`src/rtl/rv_fetch_pkg.sv`:
```
// Shared definitions for the instruction fetch stage: next-PC select codes,
// fetch FSM states and reset constants.
package rv_fetch_pkg;

    localparam logic [1:0] PCSRC_PLUS4  = 2'b00;
    localparam logic [1:0] PCSRC_BRANCH = 2'b01;
    localparam logic [1:0] PCSRC_JALR   = 2'b10;

    typedef enum logic [1:0] {
        StFetch = 2'b00,
        StExec  = 2'b01,
        StHalt  = 2'b10
    } fetch_state_e;

    localparam logic [31:0] NOP_INSTR        = 32'h0000_0013;
    localparam logic [31:0] DEFAULT_RESET_PC = 32'h0040_0000;

endpackage

```
`src/rtl/next_pc_sel.sv`:
```
// Combinational next-PC mux with word-alignment check of the selected target.
module next_pc_sel
    import rv_fetch_pkg::*;
#(
    parameter int unsigned XLEN = 32
) (
    input  logic [1:0]      PCSrc,
    input  logic [XLEN-1:0] pc_plus4,
    input  logic [XLEN-1:0] branch_target,
    input  logic [XLEN-1:0] jalr_target,
    output logic [XLEN-1:0] next_pc,
    output logic            misaligned
);

    always_comb begin
        next_pc = pc_plus4;
        case (PCSrc)
            PCSRC_BRANCH: next_pc = branch_target;
            // jalr clears bit 0 of the computed target
            PCSRC_JALR:   next_pc = {jalr_target[XLEN-1:1], 1'b0};
            default:      next_pc = pc_plus4;
        endcase
    end

    assign misaligned = |next_pc[1:0];

endmodule

```
`src/rtl/instruction_fetch_unit.sv`:
```
// Fetch stage: PC register, req/ack instruction fetch into the instruction
// register, field slicing and next-PC update with sticky misalignment fault.
module instruction_fetch_unit
    import rv_fetch_pkg::*;
#(
    parameter int unsigned     XLEN     = 32,
    parameter logic [XLEN-1:0] RESET_PC = XLEN'(DEFAULT_RESET_PC)
) (
    input  logic            clk,
    input  logic            rst,
    input  logic [1:0]      PCSrc,
    input  logic [XLEN-1:0] branch_target,
    input  logic [XLEN-1:0] jalr_target,
    input  logic            stall,
    output logic            imem_req,
    output logic [XLEN-1:0] imem_addr,
    input  logic [31:0]     imem_rdata,
    input  logic            imem_ack,
    output logic [XLEN-1:0] PC,
    output logic [XLEN-1:0] PC_plus4,
    output logic [31:0]     Instr,
    output logic [6:0]      Opcode,
    output logic [4:0]      rd,
    output logic [2:0]      Funct3,
    output logic [4:0]      rs1,
    output logic [4:0]      rs2,
    output logic [6:0]      Funct7,
    output logic            instr_valid,
    output logic            fetch_misaligned,
    output logic [31:0]     instret
);

    fetch_state_e    state_q, state_d;
    logic [XLEN-1:0] pc_q, pc_d;
    logic [31:0]     instr_q, instr_d;
    logic [31:0]     instret_q, instret_d;
    logic            fault_q, fault_d;
    logic [XLEN-1:0] pc_plus4;
    logic [XLEN-1:0] next_pc;
    logic            misaligned;

    assign pc_plus4 = pc_q + XLEN'(4);

    next_pc_sel #(
        .XLEN (XLEN)
    ) u_next_pc_sel (
        .PCSrc         (PCSrc),
        .pc_plus4      (pc_plus4),
        .branch_target (branch_target),
        .jalr_target   (jalr_target),
        .next_pc       (next_pc),
        .misaligned    (misaligned)
    );

    always_comb begin
        state_d   = state_q;
        pc_d      = pc_q;
        instr_d   = instr_q;
        instret_d = instret_q;
        fault_d   = fault_q;
        unique case (state_q)
            StFetch: begin
                if (imem_ack) begin
                    instr_d = imem_rdata;
                    state_d = StExec;
                end
            end
            StExec: begin
                // stall takes priority over a misaligned target
                if (!stall) begin
                    if (misaligned) begin
                        fault_d = 1'b1;
                        state_d = StHalt;
                    end else begin
                        pc_d      = next_pc;
                        instret_d = instret_q + 32'd1;
                        state_d   = StFetch;
                    end
                end
            end
            StHalt:  state_d = StHalt;
            default: state_d = StFetch;
        endcase
    end

    always_ff @(posedge clk or negedge rst) begin
        if (!rst) begin
            state_q   <= StFetch;
            pc_q      <= RESET_PC;
            instr_q   <= NOP_INSTR;
            instret_q <= 32'd0;
            fault_q   <= 1'b0;
        end else begin
            state_q   <= state_d;
            pc_q      <= pc_d;
            instr_q   <= instr_d;
            instret_q <= instret_d;
            fault_q   <= fault_d;
        end
    end

    // Gated by rst so a pending request vanishes the moment reset asserts
    assign imem_req         = rst && (state_q == StFetch);
    assign imem_addr        = pc_q;
    assign instr_valid      = (state_q == StExec);
    assign fetch_misaligned = fault_q;
    assign instret          = instret_q;

    assign PC       = pc_q;
    assign PC_plus4 = pc_plus4;
    assign Instr    = instr_q;
    assign Opcode   = instr_q[6:0];
    assign rd       = instr_q[11:7];
    assign Funct3   = instr_q[14:12];
    assign rs1      = instr_q[19:15];
    assign rs2      = instr_q[24:20];
    assign Funct7   = instr_q[31:25];

endmodule

```
`config.mk`:
```
export PLATFORM = asap7
export DESIGN_NAME = instruction_fetch_unit
export DESIGN_NICKNAME = d
export VERILOG_FILES = /design/src/rtl/rv_fetch_pkg.sv /design/src/rtl/next_pc_sel.sv /design/src/rtl/instruction_fetch_unit.sv
export SDC_FILE = /design/constraint.sdc
export NUM_CORES = 1
export LEC_CHECK = 0
export BUFFER_PORTS_ARGS = -buffer_cell BUFx2_ASAP7_75t_R
export CORE_ASPECT_RATIO = 0.8
export CORE_MARGIN = 0.75
export CORE_UTILIZATION = 45
export CORNER = BC
export DETAILED_ROUTE_END_ITERATION = 16
export MAX_ROUTING_LAYER = M5
export PLACE_DENSITY = 0.74
export SLEW_MARGIN = 5
export SYNTH_ARGS = -nofsm -noshare
export SYNTH_HDL_FRONTEND = slang
export SYNTH_SLANG_ARGS = --single-unit
```
`constraint.sdc`:
```
# times in ps, capacitances in fF
create_clock -name clk -period 657 [get_ports clk]
set_input_delay 65.7 -clock clk [delete_from_list [all_inputs] [get_ports clk]]
set_output_delay 65.7 -clock clk [all_outputs]
set_load 10 [all_outputs]
```
# After elaboration in Yosys (flattened, before gate mapping)
# Index checks and enable logic that the tools add are counted.
# Widths: inputs -> output; s select.
# word_totals
in_bits,102
regBits,99
# op_classes
bitwise_logic,2
mux,5
add_sub_neg,2
n_eq_ne,6
n_reduce_logical,7
# op_table
op,n
$pmux 32 s2,1
$add 32x1->32 const B,1
$add 32x3->32 const B,1
$mux 2,3
$pmux 2 s3,1
$reduce_and 3->1,2
$eq 2x1->1 const B,2
$eq 2x2->1 const B,2
$ne 2x2->1 const B,2
$reduce_and 2->1,2
$logic_not 2->1,1
$not 1->1,2
$reduce_or 2->1,1
$logic_and 1x1->1,1

# Longest topological paths before layout
# Gate-level depths: netlist of run 1.
# logic_depth
ltp_word,6
mapped_depth,8
mapped_depth_nobuf,5

# Cells and area by module
# Synthesis of run 1 repeated with hierarchy kept, for this count alone.
# hier_totals
hier_cells,780
hier_area_um2,97.788
# modules_own_cells
module,area_per_inst_um2,n_inst,seq_area_each_um2,cells_per_inst
instruction_fetch_unit,77.536,1,37.529,567
next_pc_sel,20.252,1,0.000,213

# Least setup slack after synthesis of run 1
# Ideal clock, no wire load.
# synth_timing
kind,register to output
start,register pc_q[2] (netlist: PC[2])
end,output PC_plus4[31]
arrival_ps,251.1
path_stages_with_launch,7
path_slack_ps,340.2
required_ps,591.3
path_buffers,2
path_cell_list,DFFASRHQNx1 -> OR5x1 -> BUFx6f -> OR3x1 -> BUFx6f -> OR5x1 -> XNOR2x2
# synth_via
elab_chain_len,1
# synth_rtl
element,line_no,text
from (decl),instruction_fetch_unit.sv:34,"logic [XLEN-1:0] pc_q, pc_d;"
from (signal assigned),instruction_fetch_unit.sv:95,pc_q <= pc_d;
$add 32x3->32,instruction_fetch_unit.sv:42,assign pc_plus4 = pc_q + XLEN'(4);
to (decl),instruction_fetch_unit.sv:20,"output logic [XLEN-1:0] PC_plus4,"
# No other way between the ends.

# Final worst setup path of run 1
# Same ends and word-level chain as after synthesis.

==> results of run 1 <==
[state kept, by name (all words and copies together), names as in the netlist]
signal,flops
Instr,32
PC,32
instret,32
state_q,2
fetch_misaligned,1
[cells by family after synthesis]
logic type / count (synthesis) / synth area share
AO/OA/AOI/OAI: 152 / 0.188
other: 1 / 0.000472
flip-flops: 99 / 0.405
buffers and inverters: 210 / 0.134
XOR/XNOR: 49 / 0.0852
AND/OR/NAND/NOR: 181 / 0.187
[area by class of cell]
cell class	instances	area share
multi-input combinational	382	0.367
sequential	99	0.323
timing repair buffer	296	0.186
inverter	113	0.0425
tie	99	0.0373
tap	94	0.0236
clock inverter	6	0.0113
clock buffer	10	0.00941
[cells in the final DEF, fill, tap and decap left out, types with 12 or more instances in the layout]
cell type	count
OR3x1	31
TIEHIx1	99
INVx1	113
AND3x1	13
OA21x2	13
NOR2x1	45
AO21x1	61
XNOR2x2	45
BUFx2	295
AOI22x1	14
OAI21x1	13
AO22x1	17
AND4x1	12
AND2x2	23
DFFASRHQNx1	99
OR4x1	18
[stage by stage]
| stage | cell area, µm² | std cells | utilization |
|---|---|---|---|
| CTS | 116 | 1099 | 0.573 |
| global placement | 114 | 1083 | 0.561 |
| global route | 116 | 1099 | 0.573 |
| detailed placement | 114 | 1083 | 0.561 |
| floorplan | 96.9 | 790 | - |
| finish | 116 | 1099 | 0.573 |
[layer usage]
metal | up-vias | GRT usage | part of all wire
M6 | 0 | - | 0
M5 | 0 | 0.0387 | 0.060
M2 | 4027 | 0.263 | 0.41
M7 | - | - | 0
M4 | 159 | 0.0361 | 0.12
M1 | 2766 | - | -
M3 | 555 | 0.182 | 0.42
[synth_stat cells (12+ instances only)]
| cell type | instances |
|---|---|
| INVx1 | 113 |
| DFFASRHQNx1 | 99 |
| BUFx2 | 88 |
| AO21x1 | 61 |
| NOR2x1 | 45 |
| XNOR2x2 | 45 |
| OR3x1 | 31 |
| AND2x2 | 23 |
| OR4x1 | 18 |
| AO22x1 | 17 |
| AND3x1 | 14 |
| AOI22x1 | 14 |
| OA21x2 | 13 |
| OAI21x1 | 13 |
| AND4x1 | 12 |
[power by group]
part           leakage (nW)  switching (W)  internal [W]
sequential             11.7      0.0000940      0.000330
combinational          47.5       0.000915      0.000358
clock                  1.39      0.0000883     0.0000488
total                  60.6        0.00110      0.000737
[path summary, 6_finish.rpt]
path	startpoint	endpoint	slack, ps	cells past startpoint
setup reg to reg	PC[1]	instret[7]	354	5
max in group asynchronous	rst	PC[22]	486	2
hold reg to reg	PC[27]	PC[27]	45	1
setup / recovery	PC[2]	PC_plus4[31]	265	5
hold / removal	imem_rdata[23]	Instr[23]	25	2
min in group asynchronous	rst	Instr[13]	28	1
[critical path, cell delays in order (launching register included)]
cell and delay (ps):
DFFASRHQNx1 61, OR5x1 60, OR3x1 50, OR5x1 47
XNOR2x2 25, BUFx2 25
==> summary.txt, run 1 <==
largest net degree at the start of global routing = 66
CP Capture Type = output port
insertion delay to the later sink of the worst-skew pair = 52 ps
CTS sink cnt = 99
fmax = 2550 MHz
Syn Area/Cell = 0.134 µm²
Register Area = 37.5 µm²
Resized cells post-CTS = 0
Final WS setup = 265 ps
first drt pass iteration count = 4
starting DRC count in detailed routing = 173
max_slew headroom = 0.194
wire length per cell = 2.03 µm
DP Worst Slack = 255 ps
Post-DRT Antenna Nets = 0
Reg clk slew, reported paths = 24 ps
Pwr Density = 15,800 nW/µm²
routed length on M4 = 259 µm
Worst Tran Pin Value = 258 ps
DR DRC count = 0
# IOs = 297
synth top area cells = DFFASRHQNx1, XNOR2x2, BUFx2
top cell type's share of synthesized area = 0.405
Gate Count Post-Synth = 692
largest buffer count on any clock path = 2
max_cap viols = 0
Setup TNS = 0 ps
die area = 251 µm²
TritonCTS Buffers = 9
Post-synth top flop = DFFASRHQNx1
# Post-CTS Setup Buffers = 0
via count = 7,507
final setup violating endpoints = 0
fraction of layout cells with a size suffix above 1 = 0.419
Ant. Diodes = 0
CORE AREA = 203 µm²
Crit Path Class = flop to output port
static leakage = 60.6 nW
Fillers = 1,155
Final min period = 392 ps
Final #Nets = 1,102
final WL = 2230 µm
WHS = 24.8 ps
Post-CTS Hold Buffers = 0
CP startpoint kind = flop
Placer Congestion = 0.636
Worst Hold Class = primary input to flop
row cnt = 47
GR Overflow Total = 0
Async S/R FF share, synth = 1.00
Final Hold Fails = 0
number of library cell types mapped by synthesis = 38
cell taking the most area after synthesis = DFFASRHQNx1
Final Skew = 4.40 ps
global-route wire length before repair = 3410 µm
M3 routed WL = 929 µm
Worst EP arrival = 326 ps
status = finished, final reports clean
Synth Cell Area = 92.6 µm²
vias in the first global route = 6,820
Syn-to-layout area delta = 25.5%
Die Y = 14.3 µm
yosys warns = 1
worst-path fanout max = 9
CTS H-tree depth = 3
RSZ-0062 raised after global routing = false
dpl hpwl = 1700 µm
CTS tree = done
Seq/Total Area, Yosys = 0.405
die width = 17.5 µm
DRT M2 WL = 904 µm
Max VDD drop = 8040 µV
Via density = 6.83
Starting Density = 0.457
Synth Register Bits = 99
Multi-input gate area = 42.7 µm²
Clk Tree Root Cell = BUFx4
Worst EP required = 591 ps
Final Max Slew Viols = 0
Tot Pwr = 0.00183 W
Final Cycle Share = 0.596
Overall Global Routing Usage = 0.136
Port Buffers = 295
(Power assumes the default switching activity.)
==> run 2: changes to the inputs <==
--- a/config.mk
+++ b/config.mk
@@ -5,6 +5,7 @@
 export SDC_FILE = /design/constraint.sdc
 export NUM_CORES = 1
 export LEC_CHECK = 0
+export ABC_AREA = 1
 export BUFFER_PORTS_ARGS = -buffer_cell BUFx2_ASAP7_75t_R
 export CORE_ASPECT_RATIO = 0.8
 export CORE_MARGIN = 0.75
@@ -12,7 +13,7 @@
 export CORNER = BC
 export DETAILED_ROUTE_END_ITERATION = 16
 export MAX_ROUTING_LAYER = M5
-export PLACE_DENSITY = 0.74
+export PLACE_DENSITY = 0.76
 export SLEW_MARGIN = 5
 export SYNTH_ARGS = -nofsm -noshare
 export SYNTH_HDL_FRONTEND = slang
==> constraint.sdc (replaced) <==
# times in ps, capacitances in fF
create_clock -name clk -period 350 [get_ports clk]
set_input_delay 35 -clock clk [delete_from_list [all_inputs] [get_ports clk]]
set_output_delay 35 -clock clk [all_outputs]
set_load 10 [all_outputs]
==> summary.txt, run 2 <==
status = finished, final reports clean
DR DRC count = 0
Pwr Density = 27,400 nW/µm²
Final WS setup = 25.7 ps
Final Hold Fails = 0
TritonCTS Buffers = 9
CTS sink cnt = 99
Final Max Slew Viols = 0
Port Buffers = 295
CP startpoint kind = flop
Final Skew = 4.46 ps
Starting Density = 0.457
via count = 8,139
Post-CTS Hold Buffers = 58
slowest CP cell = DFFASRHQNx1
fmax = 3080 MHz
Final Cycle Share = 0.927
Setup TNS = 0 ps
commonest non-fill, non-tap cells in the layout = BUFx2, NOR2x1, INVx1
Worst Hold Class = primary input to flop
Ant. Diodes = 0
number of library cell types mapped by synthesis = 34
Post-synth top flop = DFFASRHQNx1
min-delay src = branch_target[29]
die width = 18.6 µm
Crit Path Class = flop to output port
worst-path fanout max = 6
Overall Global Routing Usage = 0.138
CORE AREA = 230 µm²
reg2reg start = state_q[1]
final WL = 2450 µm
insertion delay to the later sink of the worst-skew pair = 51 ps
Placer Congestion = 0.594
Post-DRT Antenna Nets = 0
max_slew headroom = 0.626
Synth Register Bits = 99
Via density = 6.29
Clk Tree Root Cell = BUFx4
RR Endpoint = instret[4]
Worst EP required = 315 ps
Fillers = 1,308
yosys warns = 1
Worst EP arrival = 289 ps
RSZ-0062 raised after global routing = false
static leakage = 66.7 nW
# Post-CTS Setup Buffers = 0
top cells by count, synth = NOR2x1, INVx1, DFFASRHQNx1
vias in the first global route = 7,883
row cnt = 50
Gate Count Post-Synth = 809
Syn Area/Cell = 0.130 µm²
R2R setup slack = 117 ps
first drt pass iteration count = 3
largest buffer count on any clock path = 2
Async S/R FF share, synth = 1.00
Max VDD drop = 8070 µV
GR Overflow Total = 0
Reg clk slew, reported paths = 23 ps
top cell type's share of synthesized area = 0.358
synth top area cells = DFFASRHQNx1, NOR2x1, NAND2x1
Final #Nets = 1,290
Final min period = 324 ps
Multi-input gate area = 53.6 µm²
largest net degree at the start of global routing = 53
crit path cell chain = NOR2x2 > NAND2x2 > NOR2x2 > NAND2x2 > INVx3 > NAND2x1 > NAND2x1 > AND2x2 > BUFx2
Synth Cell Area = 105 µm²
CTS tree = done
Syn-to-layout area delta = 26.8%
Min-Delay Endpoint = PC[29]
Register Area = 37.5 µm²
# IOs = 297
CP Capture Type = output port
most common cell in the netlist = NOR2x1
die area = 281 µm²
global-route wire length before repair = 3820 µm
starting DRC count in detailed routing = 121
fraction of layout cells with a size suffix above 1 = 0.404
Tot Pwr = 0.00365 W
final setup violating endpoints = 0
CP startpoint = PC[2]
dpl hpwl = 1960 µm
Worst path max stage delay = 66 ps
wire length per cell = 1.89 µm
cell taking the most area after synthesis = DFFASRHQNx1
Die Y = 15.2 µm
Worst Tran Pin Value = 120 ps
DP Worst Slack = 81.4 ps
FF-to-FF path depth = 8
Seq/Total Area, Yosys = 0.358
CTS H-tree depth = 3
WHS = 3.32 ps
hold depth = 3
Resized cells post-CTS = 0
most common cell after layout, fill and taps aside = BUFx2
max_cap viols = 0
-- run 2: stage by stage --
step / area, µm² / util / std cells
6_report: 133 / 0.579 / 1293
5_1_grt: 133 / 0.579 / 1293
4_1_cts: 133 / 0.579 / 1293
3_5_place_dp: 127 / 0.552 / 1219
3_3_place_gp: 127 / 0.552 / 1219
2_1_floorplan: 109 / - / 907
-- run 2: worst max-delay path, delay by kind of cell (launching register included) --
kind                   cells  cell delay (ps)
and+or+nand+nor            7              132
DFF                        1               66
buffers and inverters      2               34
-- run 2: area by class of cell --
class / instances / share of cell area
tie cells: 99 / 0.0326
clock buffers: 12 / 0.0101
flip-flops and latches: 99 / 0.282
repair buffers: 363 / 0.201
multi-input cells: 485 / 0.403
well taps: 100 / 0.0219
inverters: 131 / 0.0446
clock inverters: 4 / 0.00449
-- run 2: worst max path at each step --
stage / cells after the start / endpoint
2_1_floorplan: 8 / PC_plus4[25]
3_3_place_gp: 9 / PC_plus4[25]
3_5_place_dp: 9 / PC_plus4[25]
4_1_cts: 9 / PC_plus4[25]
5_1_grt: 9 / PC_plus4[25]
6_report: 9 / PC_plus4[25]
-- run 2: where the power goes --
part           switching, W  total [W]  internal (W)
logic               0.00188    0.00260      0.000718
clock network      0.000155   0.000255     0.0000999
registers          0.000184   0.000790      0.000606
-- run 2: metal layers --
| layer | routed length [µm] | GRT usage | vias up |
|---|---|---|---|
| M7 | 0 | - | - |
| M6 | 0 | - | 0 |
| M5 | 175 | 0.0406 | 0 |
| M4 | 253 | 0.0437 | 226 |
| M3 | 1110 | 0.203 | 526 |
| M2 | 910 | 0.233 | 4283 |
| M1 | - | - | 3104 |
-- run 2: cell families after synthesis --
kind of cell | after synthesis | synth area share
buf+inv | 224 | 0.131
flops | 99 | 0.358
simple gates | 308 | 0.297
compound gates | 136 | 0.150
xor+xnor | 41 | 0.0633
other cells | 1 | 0.000417
